## config.mk

```make
export PLATFORM = asap7
export DESIGN_NAME = countdown_scheduler
export DESIGN_NICKNAME = d
export VERILOG_FILES = /design/src/rtl/countdown_pkg.sv /design/src/rtl/countdown_scheduler_arbiter.sv /design/src/rtl/countdown_scheduler.sv
export SDC_FILE = /design/constraint.sdc
export NUM_CORES = 1
export LEC_CHECK = 0
export BUFFER_PORTS_ARGS = -buffer_cell BUFx2_ASAP7_75t_R
export CORE_UTILIZATION = 45
export CORNER = WC
export DETAILED_ROUTE_END_ITERATION = 10
export PLACE_DENSITY = 0.72
export SYNTH_ARGS = -nofsm -noshare
export SYNTH_HDL_FRONTEND = slang
export SYNTH_HIERARCHICAL = 1
export SYNTH_MINIMUM_KEEP_SIZE = 0
export SYNTH_SLANG_ARGS = --single-unit
export TNS_END_PERCENT = 20
```

## constraint.sdc

```tcl
# times in ps, capacitances in fF
create_clock -name clk -period 1271 [get_ports clk]
set_clock_uncertainty 20 [all_clocks]
set_input_delay 127.1 -clock clk [delete_from_list [all_inputs] [get_ports clk]]
set_output_delay 127.1 -clock clk [all_outputs]
set_load 2 [all_outputs]
```

## src/rtl/countdown_pkg.sv

```systemverilog
// Shared constants for countdown_scheduler: FSM state encoding, default
// geometry and the modulo-increment helper used for the round-robin pointer.
package countdown_pkg;

  localparam logic [1:0] ST_IDLE = 2'd0;
  localparam logic [1:0] ST_RUN  = 2'd1;
  localparam logic [1:0] ST_DONE = 2'd2;

  localparam int DEF_N_REQ    = 4;
  localparam int DEF_WIDTH    = 7;
  localparam int DEF_PRESCALE = 50;

  // Next requester index after v, wrapping at n.
  function automatic int wrap_inc(input int v, input int n);
    return (v + 1 >= n) ? 0 : v + 1;
  endfunction

endpackage

```

## src/rtl/countdown_scheduler_arbiter.sv

```systemverilog
// rr_arbiter: combinational round-robin pick of the first set request at or
// after ptr, wrapping modulo N_REQ; returns one-hot gnt and binary idx.
module rr_arbiter #(
  parameter int N_REQ = 4,
  parameter int PW    = 2
) (
  input  logic [N_REQ-1:0] req,
  input  logic [PW-1:0]    ptr,
  output logic [N_REQ-1:0] gnt,
  output logic [PW-1:0]    idx
);

  logic          found_s;
  logic [PW-1:0] cand_s;

  // Scan from ptr upward; the first request hit wins.
  always_comb begin
    gnt     = '0;
    idx     = '0;
    found_s = 1'b0;
    cand_s  = '0;
    for (int i = 0; i < N_REQ; i++) begin
      cand_s = PW'((int'(ptr) + i) % N_REQ);
      if (!found_s && req[cand_s]) begin
        found_s     = 1'b1;
        gnt[cand_s] = 1'b1;
        idx         = cand_s;
      end else begin
        found_s = found_s;
      end
    end
  end

endmodule

```

## src/rtl/countdown_scheduler.sv

```systemverilog
// countdown_scheduler: one shared down-counter granted round-robin to N_REQ
// requesters. Optional prescaler enabled by COUNTDOWN_SCHED_PRESCALE_EN.
module countdown_scheduler
  import countdown_pkg::*;
#(
  parameter int N_REQ    = DEF_N_REQ,
  parameter int WIDTH    = DEF_WIDTH,
  parameter int PRESCALE = DEF_PRESCALE
) (
  input  logic                     clk,
  input  logic                     reset,
  input  logic [N_REQ-1:0]         req,
  input  logic [N_REQ*WIDTH-1:0]   limit,
  output logic [N_REQ-1:0]         grant,
  output logic [N_REQ-1:0]         done,
  output logic                     busy,
  output logic [WIDTH-1:0]         count
);

  localparam int PW = $clog2(N_REQ);

  logic [1:0]       state_r;
  logic [PW-1:0]    ptr_r;
  logic [PW-1:0]    owner_r;
  logic [WIDTH-1:0] count_r;
  logic [N_REQ-1:0] grant_r;
  logic [N_REQ-1:0] done_r;
  logic             busy_r;
  logic [N_REQ-1:0] arb_gnt_s;
  logic [PW-1:0]    arb_idx_s;
  logic             step_s;
  logic [WIDTH-1:0] lim_s [N_REQ];

  for (genvar gi = 0; gi < N_REQ; gi++) begin : g_lim
    assign lim_s[gi] = limit[gi*WIDTH +: WIDTH];
  end

  rr_arbiter #(
    .N_REQ (N_REQ),
    .PW    (PW)
  ) u_arb (
    .req (req),
    .ptr (ptr_r),
    .gnt (arb_gnt_s),
    .idx (arb_idx_s)
  );

`ifdef COUNTDOWN_SCHED_PRESCALE_EN
  localparam int PSW = $clog2(PRESCALE);
  logic [PSW-1:0] pre_r;

  // Prescaler restarts whenever the counter is idle, so each grant sees a full period.
  always_ff @(posedge clk) begin
    if (reset) begin
      pre_r <= '0;
    end else if (state_r != ST_RUN) begin
      pre_r <= '0;
    end else if (pre_r == PSW'(PRESCALE - 1)) begin
      pre_r <= '0;
    end else begin
      pre_r <= pre_r + PSW'(1);
    end
  end

  assign step_s = (pre_r == PSW'(PRESCALE - 1));
`else
  assign step_s = 1'b1;
`endif

  // Scheduler FSM; abort takes priority over the zero check in RUN.
  always_ff @(posedge clk) begin
    if (reset) begin
      state_r <= ST_IDLE;
      ptr_r   <= '0;
      owner_r <= '0;
      count_r <= '0;
      grant_r <= '0;
      done_r  <= '0;
      busy_r  <= 1'b0;
    end else begin
      done_r <= '0;
      case (state_r)
        ST_IDLE: begin
          if (|req) begin
            owner_r <= arb_idx_s;
            count_r <= lim_s[arb_idx_s];
            grant_r <= arb_gnt_s;
            busy_r  <= 1'b1;
            state_r <= ST_RUN;
          end else begin
            state_r <= ST_IDLE;
          end
        end
        ST_RUN: begin
          if (!req[owner_r]) begin
            grant_r <= '0;
            busy_r  <= 1'b0;
            ptr_r   <= PW'(wrap_inc(int'(owner_r), N_REQ));
            state_r <= ST_IDLE;
          end else if (count_r == '0) begin
            done_r  <= grant_r;
            state_r <= ST_DONE;
          end else if (step_s) begin
            count_r <= count_r - WIDTH'(1);
          end else begin
            count_r <= count_r;
          end
        end
        ST_DONE: begin
          grant_r <= '0;
          busy_r  <= 1'b0;
          ptr_r   <= PW'(wrap_inc(int'(owner_r), N_REQ));
          state_r <= ST_IDLE;
        end
        default: begin
          grant_r <= '0;
          busy_r  <= 1'b0;
          state_r <= ST_IDLE;
        end
      endcase
    end
  end

  assign grant = grant_r;
  assign done  = done_r;
  assign busy  = busy_r;
  assign count = count_r;

endmodule
```

==> run_results.csv, run 1 <==
group,metric,value,unit
setup_path,crit_required,1303,ps
setup_path,worstSetupStartpointType,"flip-flop",
global_route,grt_first_pass_wirelength,768,um
power_and_ir_drop,leakage,325,nW
routing,vias,1869,
sta,fin_crit_sh,0.523,
sta,post-route-min-period,664,ps
layout,final_common_cell,"BUFx2",
setup_path,rr_startpoint,"ptr_r[1]",
die,die_height,9.45,um
layout,mostFrequentLayoutCells,"BUFx2 (52), INVx1 (31), AND2x2 (22), DFFHQNx1 (22), AO21x1 (19)",
setup_path,critPathMaxFanout,15,
setup_path,crit_path_end_kind,"flip-flop",
min_path,min_path_cells,1,
placement,post-dp-hpwl,371,um
sta,setup_slack,607,ps
routing,drc_errors,0,
global_route,grt_max_degree,16,
clocking,cts_buffers,3,
sta,max_slew.worst_pin.slew,177,ps
clocking,cts.sinks,22,
setup_path,crit_slowest_cell,"INVx1",
routing,routedWlPerCell,1.52,um
clocking,holdBufCountCts,0,
logic_synthesis,synth_area,25.0,um2
routing,drtIter0Drc,33,
power_and_ir_drop,powerDensity,3320,nW/um2
global_route,grt_util_all_layers,0.0645,
logic_synthesis,synth_top_area_share,0.257,
run_status,status,"complete, no violations",
logic_synthesis,synth-async-reset-ratio,0,
routing,antenna_left,0,
setup_path,path_cells,"INVx1 -> AO21x1 -> AO21x1 -> AOI22x1 -> INVx1 -> OA211x2 -> OR3x1 -> OAI21x1 -> AO32x1",
layout,seq_area,6.42,um2
layout,nets,283,
placement,place_area,28.1,um2
layout,multi_input_area,14.9,um2
logic_synthesis,avgSynthCellArea,0.117,um2
setup_path,r2r_setup_slack,607,ps
sta,fmax,1510,MHz
min_path,hp-class,"flip-flop to flip-flop",
routing,dr.pass1.iters,3,
sta,slew_headroom,0.446,
die,start_util,0.463,
clocking,post-cts-setup-buffers,0,
job,cap_violations,0,
sta,setup_viol,0,
logic_synthesis,syn_inst,214,
logic_synthesis,synth_top_flop_cell,"DFFHQNx1",
min_path,whs_endpoint,"done[1]",
placement,io_buffers,49,
power_and_ir_drop,peakVddDrop,0.711,mV
setup_path,worstPathArrival,696,ps
logic_synthesis,synth_top_cell_by_area,"DFFHQNx1",
layout,fin_area,28.3,um2
global_route,grt_pass1_vias,1829,
die,die_area,89.2,um2
logic_synthesis,ys_warn_count,33,
clocking,cts_root_buffer,"BUFx2",
setup_path,r2r_end,"count[1]",
sta,whs,58.2,ps
die,rows,27,
layout,n_antenna_cell,0,
clocking,insertion_delay,72,ps
clocking,ctsHtreeMaxLevel,1,
placement,dp_slack,603,ps
clocking,cts.path.max_buffers,2,
die,design.core.area,53.9,um2
layout,drive_gt1_frac,0.456,
setup_path,crit_start,"ptr_r[1]",
min_path,hold_start,"grant[1]",
clocking,path_clk_slew,61,ps
die,die_w,9.45,um
logic_synthesis,ys_ff_latch,22,
sta,rsz0062_at_grt,"no",
logic_synthesis,ys_seq_area_frac,0.257,
routing,vias_per_cell,6.19,
layout,nFillCells,301,
sta,report.final.slew_viol_count,0,
sta,final.setup.tns,0,ps
logic_synthesis,synth_area_leaders,"DFFHQNx1 (26%), AND2x2 (7.7%), AO21x1 (6.7%), INVx1 (5.4%), NOR2x1 (5.3%)",
die,io_pins,50,
layout,area_delta_synth_final,13.6,%
sta,hold_viol,0,
global_route,grt_overflow,0,
logic_synthesis,synth_cell_types,37,
logic_synthesis,syn-num-nets,248,
placement,place_congestion,0.518,
power_and_ir_drop,power,0.0000941,W
setup_path,crit_type,"flip-flop to flip-flop",
clocking,postCtsResizedCells,0,
setup_path,slowest_delay,99,ps
routing,finalWirelength,458,um
clocking,cts_tree,"done",
setup_path,r2r_cells,9,
## report_power, final
part / internal [W] / total (W) / switching, W
logic: 0.0000295 / 0.0000582 / 0.0000285
clock network: 0.00000220 / 0.00000732 / 0.00000511
registers: 0.0000240 / 0.0000286 / 0.00000457
## synth_stat cells (7+ instances only)
| cell type | n |
|---|---|
| BUFx2 | 9 |
| AO22x1 | 8 |
| OR3x1 | 7 |
| NOR2x1 | 15 |
| DFFHQNx1 | 22 |
| AND2x2 | 22 |
| OA211x2 | 11 |
| AO21x1 | 19 |
| NAND2x1 | 8 |
| INVx1 | 31 |
| OA21x2 | 10 |
## logic make-up (layout without fill, tap and decap cells)
kind of cell	after synthesis	count (layout)	share of synthesized area
AOI/OAI and AO/OA	71	71	0.329
xor gates and xnor gates	2	2	0.0129
buffers and inverters	52	86	0.145
DFF	22	22	0.257
and+or+nand+nor	67	67	0.256
## critical path, delay by kind of cell, from the launching register on
family | cells | cell delay (ps)
flops | 1 | 95
buf+inv | 2 | 172
simple gates | 1 | 50
compound gates | 6 | 303
## layer usage
metal	vias up	routed length [um]	track usage
M4	27	42	0.0217
M7	-	0	0
M5	0	22	0.0232
M3	111	202	0.123
M1	791	-	-
M6	0	0	0
M2	940	190	0.146
## sequential cells by signal, indices dropped and copies added (netlist names)
| name | flops |
|---|---|
| busy | 1 |
| done | 4 |
| grant | 4 |
| count | 7 |
| ptr_r | 2 |
| state_r | 2 |
| owner_r | 2 |
## layout make-up
| cell class | count | area share |
|---|---|---|
| Clock buffer | 3 | 0.00772 |
| Tap cell | 54 | 0.0556 |
| Sequential cell | 22 | 0.226 |
| Multi-Input combinational cell | 140 | 0.527 |
| Inverter | 33 | 0.0550 |
| Timing Repair Buffer | 49 | 0.126 |
| Clock inverter | 1 | 0.00257 |
## worst max-delay path by stage
stage	end	slack [ps]	cells after the start
after detailed placement	count[1]	603	9
after global routing	count[1]	574	9
after global placement	count[1]	606	9
after CTS	count[1]	601	9
final	count[1]	607	9
after floorplan	count[2]	713	10
## metrics by stage
stage          std cells  utilization
2_1_floorplan        214            -
3_3_place_gp         298        0.520
3_5_place_dp         298        0.520
4_1_cts              302        0.526
5_1_grt              302        0.526
6_report             302        0.526
Power figures use the tool's default switching activity.
==> run 2: changes to the inputs <==
Settings changed: ABC_AREA set to 1, PLACE_DENSITY 0.72 to 0.71.
Clock period 1271 ps to 620 ps, I/O delays scaled along.
==> run 2 against run 1 <==
Against the previous run:
- die area is 20% higher
- highest routed layer unchanged
- combinational power grew to 5.0 times the previous value
- largest power group unchanged
- clock-buffer cell count unchanged
- synthesized cell count rose by 29%
- cell area rose by 32%
- setup slack worse by 580 ps
- largest cell class unchanged
- wire length is 24% higher
==> run_results.csv, run 2 <==
group,metric,value,unit
layout,seq_area,6.42,um2
setup_path,crit_type,"flip-flop to flip-flop",
setup_path,worstPathArrival,629,ps
placement,post-dp-hpwl,482,um
logic_synthesis,synth_most_common_cell,"NAND2x1",
die,io_pins,50,
placement,placed_cells,385,
clocking,cts_buffers,3,
layout,largest_reg_flops,7,
placement,place_congestion,0.530,
global_route,grt_overflow,0,
routing,drc_errors,0,
setup_path,crit_path_end_kind,"flip-flop",
global_route,grt_pass1_vias,2260,
sta,fin_crit_sh,0.962,
setup_path,crit_slowest_cell,"DFFHQNx1",
die,start_util,0.466,
placement,dp_slack,11.7,ps
logic_synthesis,ys_seq_area_frac,0.204,
power_and_ir_drop,pwr-share-clk,0.041,
layout,area_delta_synth_final,19.5,%
logic_synthesis,ys_warn_count,33,
power_and_ir_drop,combPwrFrac,0.794,
power_and_ir_drop,peakVddDrop,2.92,mV
placement,io_buffers,49,
setup_path,slowest_delay,91,ps
setup_path,crit_top_cell,"AOI21x1",
logic_synthesis,synth_top_flop_cell,"DFFHQNx1",
die,die_area,107,um2
logic_synthesis,syn_inst,276,
setup_path,path_buf_inv,5,
clocking,insertion_delay,72,ps
sta,hold_viol,0,
setup_path,path_delay_family,"compound AO/OA/AOI/OAI gates",
setup_path,critPathMaxFanout,11,
power_and_ir_drop,leakage,409,nW
sta,final.setup.tns,0,ps
logic_synthesis,syn-num-nets,310,
layout,final_cell_count_no_fill,397,
layout,fin_area,37.5,um2
logic_synthesis,synth_top_cell_by_area,"DFFHQNx1",
placement,place_area,36.3,um2
logic_synthesis,synth_top_area_share,0.204,
logic_synthesis,avgSynthCellArea,0.114,um2
sta,fmax,1680,MHz
power_and_ir_drop,p_switching,0.000194,W
power_and_ir_drop,sw_frac_of_total,0.534,
logic_synthesis,ys_ff_latch,22,
global_route,grt_max_degree,17,
layout,n_antenna_cell,0,
routing,drtIter0Drc,27,
die,die_w,10.4,um
clocking,cts.path.max_buffers,2,
logic_synthesis,synth_common_cells,"NAND2x1 (43), OAI21x1 (38), INVx1 (36)",
logic_synthesis,synth-async-reset-ratio,0,
logic_synthesis,synth_area,31.4,um2
sta,report.final.slew_viol_count,0,
layout,multi_input_area,21.8,um2
power_and_ir_drop,powerDensity,9700,nW/um2
power_and_ir_drop,intPower,0.000169,W
setup_path,worstSetupStartpointType,"flip-flop",
routing,vias,2339,
sta,max_slew.worst_pin.slew,137,ps
sta,slew_headroom,0.572,
layout,final_common_cell,"BUFx2",
routing,routedWlPerCell,1.43,um
layout,mostFrequentLayoutCells,"BUFx2 (63), NAND2x1 (42), OAI21x1 (38)",
min_path,hp-class,"primary input to flip-flop",
setup_path,path_cells,"INVx1 -> BUFx6f -> XOR2x2 -> INVx4 -> NAND2x2 -> AOI211x1 -> INVx1 -> AOI22x1 -> INVx3 -> AOI21x1 -> NAND2x1 -> AOI21x1 -> AOI21x1 -> NOR2x1 -> NOR2x1",
clocking,ctsHtreeMaxLevel,1,
layout,drive_gt1_frac,0.326,
sta,setup_slack,23.3,ps
clocking,cts_tree,"done",
setup_path,crit_required,652,ps
job,cap_violations,0,
routing,finalWirelength,568,um
routing,vias_per_cell,5.89,
layout,nets,372,
sta,whs,13.0,ps
sta,post-route-min-period,597,ps
power_and_ir_drop,seqPwrFrac,0.165,
clocking,holdBufCountCts,0,
clocking,path_clk_slew,61,ps
global_route,grt_util_all_layers,0.0664,
clocking,cts_root_buffer,"BUFx2",
logic_synthesis,synth_area_leaders,"DFFHQNx1 (20%), OAI21x1 (14%), AOI21x1 (12%), NAND2x1 (12%), NOR2x1 (8.9%)",
die,die_height,10.4,um
sta,setup_viol,0,
run_status,status,"complete, no violations",
routing,antenna_left,0,
global_route,grt_first_pass_wirelength,951,um
routing,dr.pass1.iters,2,
logic_synthesis,synth_cell_types,25,
die,design.core.area,67.4,um2
layout,nFillCells,373,
die,rows,30,
clocking,cts.sinks,22,
run 2: cell types whose count changed in the layout (fill, tap and decap cells not counted), sizes merged, moves of 7 or more:
cell   previous run  this run
AO22              8         0
OA211            11         0
OR3               7         0
AOI21             6        33
OAI21             4        38
NAND3             1         8
BUF              52        70
NAND2            10        47
AO21             19         5
NOR2             16        34
INV              34        42
run 2: stage by stage:
stage                     utilization  power [W]
after floorplan                     -   0.000309
after global placement          0.539   0.000333
after detailed placement        0.539   0.000335
after CTS                       0.543   0.000350
after global routing            0.557   0.000382
final                           0.557   0.000364
run 2: timing repair:
action,4_1_cts,5_1_grt
cloned,0,1
setup endpoints to repair,1,6
resized for setup,1,7
setup buffers,0,7
pin swaps,0,4
run 2: cell type report:
cell class | count | area share
tap | 60 | 0.0467
inverter | 41 | 0.0540
timing repair buffer | 67 | 0.139
clock buffer | 3 | 0.00583
clock inverter | 1 | 0.00194
multi-input combinational | 203 | 0.581
sequential | 22 | 0.171
run 2: cell families (layout without fill, tap and decap cells):
kind of cell	count (synthesis)	in the layout	share of synthesized area
xor+xnor	3	3	0.0153
flops	22	22	0.204
compound gates	86	86	0.320
buf+inv	51	112	0.103
simple gates	114	114	0.357
run 2: worst paths after layout:
check,cells after the start,startpoint,slack (ps),endpoint
worst min register to register,3,busy,72,busy
worst max-delay path,15,ptr_r[0],23,count[5]
worst max register to register,15,ptr_r[0],23,count[5]
worst min-delay path,2,reset,13,count[3]
run 2: power by group through the flow:
stage | combinational [W] | clock [W] | sequential, W
3_3_place_gp | 0.000271 | 0 | 0.0000616
6_report | 0.000289 | 0.0000151 | 0.0000600
2_1_floorplan | 0.000248 | 0 | 0.0000610
4_1_cts | 0.000274 | 0.0000153 | 0.0000601
3_5_place_dp | 0.000273 | 0 | 0.0000617
5_1_grt | 0.000305 | 0.0000165 | 0.0000607
run 2: routing by layer:
metal	GRT usage	routed length [um]	vias up
M5	0.0271	32	0
M3	0.125	263	108
M2	0.151	227	1193
M7	0	0	-
M1	-	-	1007
M6	0	0	0
M4	0.0216	44	31
==> run 3: changes to the inputs <==
Settings changed: SYNTH_HIERARCHICAL 1 to not set, SYNTH_MINIMUM_KEEP_SIZE 0 to not set.
==> run 3 against run 2 <==
Against the previous run:
- die area fell by 5.4%
- worst hold slack better by 11 ps
- critical path depth is 3 lower
- critical endpoint is now count[2]
- largest power group unchanged
==> run_results.csv, run 3 <==
group,metric,value,unit
logic_synthesis,synth_most_common_cell,"INVx1",
routing,antenna_left,0,
sta,report.final.slew_viol_count,0,
die,die_height,10.1,um
min_path,whs_endpoint,"grant[3]",
logic_synthesis,ys_seq_area_frac,0.219,
min_path,min_path_cells,3,
layout,fin_area,34.9,um2
die,die_w,10.1,um
routing,finalWirelength,550,um
global_route,grt_pass1_vias,2179,
routing,wl_m2,226,um
routing,routedWlPerCell,1.43,um
placement,place_congestion,0.535,
routing,drc_errors,0,
clocking,cts_buffers,3,
sta,setup_slack,20.5,ps
sta,post-route-min-period,600,ps
routing,wl_m3,257,um
routing,vias,2275,
sta,rsz0062_at_grt,"yes",
routing,drtIter0Drc,69,
logic_synthesis,synth_area_leaders,"DFFHQNx1 (22%), AOI21x1 (12%), NAND2x1 (10%), AO21x1 (7.5%), INVx1 (7.2%)",
setup_path,critPathMaxFanout,9,
clocking,path_clk_slew,63,ps
layout,n_antenna_cell,0,
die,die_area,101,um2
power_and_ir_drop,power,0.000323,W
run_status,status,"complete, no violations",
routing,wl_m4,39,um
layout,mostFrequentLayoutCells,"BUFx2 (65), INVx1 (48), NAND2x1 (35)",
layout,nets,362,
logic_synthesis,synth_common_cells,"INVx1 (48), NAND2x1 (35), AOI21x1 (30)",
sta,max_slew.worst_pin.slew,129,ps
logic_synthesis,syn_inst,271,
logic_synthesis,synth_cell_types,31,
global_route,grt_util_all_layers,0.0694,
placement,dp_slack,-2.15,ps
layout,area_delta_synth_final,19.0,%
placement,post-dp-hpwl,452,um
clocking,ctsHtreeMaxLevel,1,
placement,place_area,33.9,um2
setup_path,r2r_end,"count[2]",
setup_path,crit_type,"flip-flop to flip-flop",
sta,fin_crit_sh,0.967,
sta,hold_viol,0,
setup_path,r2r_cells,12,
power_and_ir_drop,powerDensity,9250,nW/um2
placement,io_buffers,49,
layout,final_core_util,0.557,
job,cap_violations,0,
setup_path,rr_startpoint,"ptr_r[0]",
min_path,hp-class,"primary input to flip-flop",
logic_synthesis,synth_top_cell_by_area,"DFFHQNx1",
setup_path,crit_required,651,ps
clocking,cts.path.max_buffers,2,
logic_synthesis,synth_area,29.3,um2
global_route,grt_first_pass_wirelength,930,um
layout,drive_gt1_frac,0.333,
die,rows,29,
die,start_util,0.468,
layout,largest_reg_flops,7,
logic_synthesis,ys_ff_latch,22,
setup_path,crit_path_end_kind,"flip-flop",
clocking,cts_root_buffer,"BUFx2",
setup_path,worstPathArrival,630,ps
setup_path,r2r_setup_slack,20,ps
logic_synthesis,avgSynthCellArea,0.108,um2
power_and_ir_drop,leakage,390,nW
min_path,hold_start,"reset",
die,design.core.area,62.6,um2
routing,vias_per_cell,5.91,
routing,dr.pass1.iters,3,
sta,fmax,1670,MHz
layout,final_common_cell,"BUFx2",
global_route,grt_overflow,0,
power_and_ir_drop,peakVddDrop,2.38,mV
setup_path,worstSetupStartpointType,"flip-flop",
sta,slew_headroom,0.596,
logic_synthesis,synth_top_flop_cell,"DFFHQNx1",
clocking,cts.sinks,22,
global_route,grt_max_degree,16,
logic_synthesis,synth_top_area_share,0.219,
logic_synthesis,syn-num-nets,305,
clocking,insertion_delay,73,ps
sta,setup_viol,0,
clocking,cts_tree,"done",
logic_synthesis,ys_warn_count,1,
die,io_pins,50,
logic_synthesis,synth-async-reset-ratio,0,
-- run 3: how the worst max path moves through the flow --
stage / start / endpoint / slack [ps]
3_3_place_gp: ptr_r[0] / count[3] / 15
4_1_cts: ptr_r[0] / count[2] / 5
3_5_place_dp: ptr_r[0] / count[3] / -2
6_report: ptr_r[0] / count[2] / 20
2_1_floorplan: ptr_r[0] / count[6] / 94
5_1_grt: ptr_r[0] / count[6] / -3
-- run 3: cell type report --
| cell class | instances | area (um2) |
|---|---|---|
| clock inverters | 1 | 0.0729 |
| repair buffers | 64 | 4.81 |
| well taps | 58 | 1.69 |
| fillers | 365 | 27.7 |
| multi-input cells | 184 | 19.1 |
| flip-flops and latches | 22 | 6.43 |
| clock buffers | 3 | 0.219 |
| inverters | 53 | 2.54 |
-- run 3: per-stage QoR --
step                      hold slack [ps]  setup TNS, ps  instances
after floorplan                      55.2              0        271
after global placement               77.7              0        374
after detailed placement             77.9          -3.08        374
after CTS                           0.261              0        380
after global routing                 22.5          -4.28        385
final                                24.4              0        385
-- run 3: what timing repair did --
action | in CTS | in global routing
gates resized for setup | 1 | 2
hold endpoints to repair | 0 | 2
pin swaps | 0 | 1
endpoints found under the setup margin | 7 | 7
hold buffers | 0 | 1
setup buffers | 2 | 4
-- run 3: worst max-delay path: stages, from the launching register on --
cell	delay (ps)
DFFHQNx2	133
BUFx2	49
OAI21x1	35
NOR2x1	27
NOR2x1	32
OAI21x1	44
OAI21x1	46
NAND2x2	30
BUFx2	49
AO21x1	44
AOI21x1	22
OAI21x1	21
AOI21x1	22
-- run 3: layer usage --
metal	part of all wire	track usage	vias to the layer above
M7	0	0	-
M6	0	0	0
M5	0.047	0.0275	0
M4	0.071	0.0182	30
M3	0.47	0.125	85
M2	0.41	0.169	1181
M1	-	-	979
-- run 3: cell families after synthesis --
| group | after synthesis | share of synthesized area |
|---|---|---|
| DFF | 22 | 0.219 |
| buffers and inverters | 65 | 0.131 |
| xor gates and xnor gates | 7 | 0.0383 |
| and+or+nand+nor | 84 | 0.262 |
| AOI/OAI and AO/OA | 93 | 0.350 |
-- run 3: report_power, final --
part | leakage [nW] | switching (W) | internal, W
clock network | 3.89 | 0.0000106 | 0.00000450
logic | 326 | 0.000141 | 0.000103
registers | 60.6 | 0.0000106 | 0.0000521
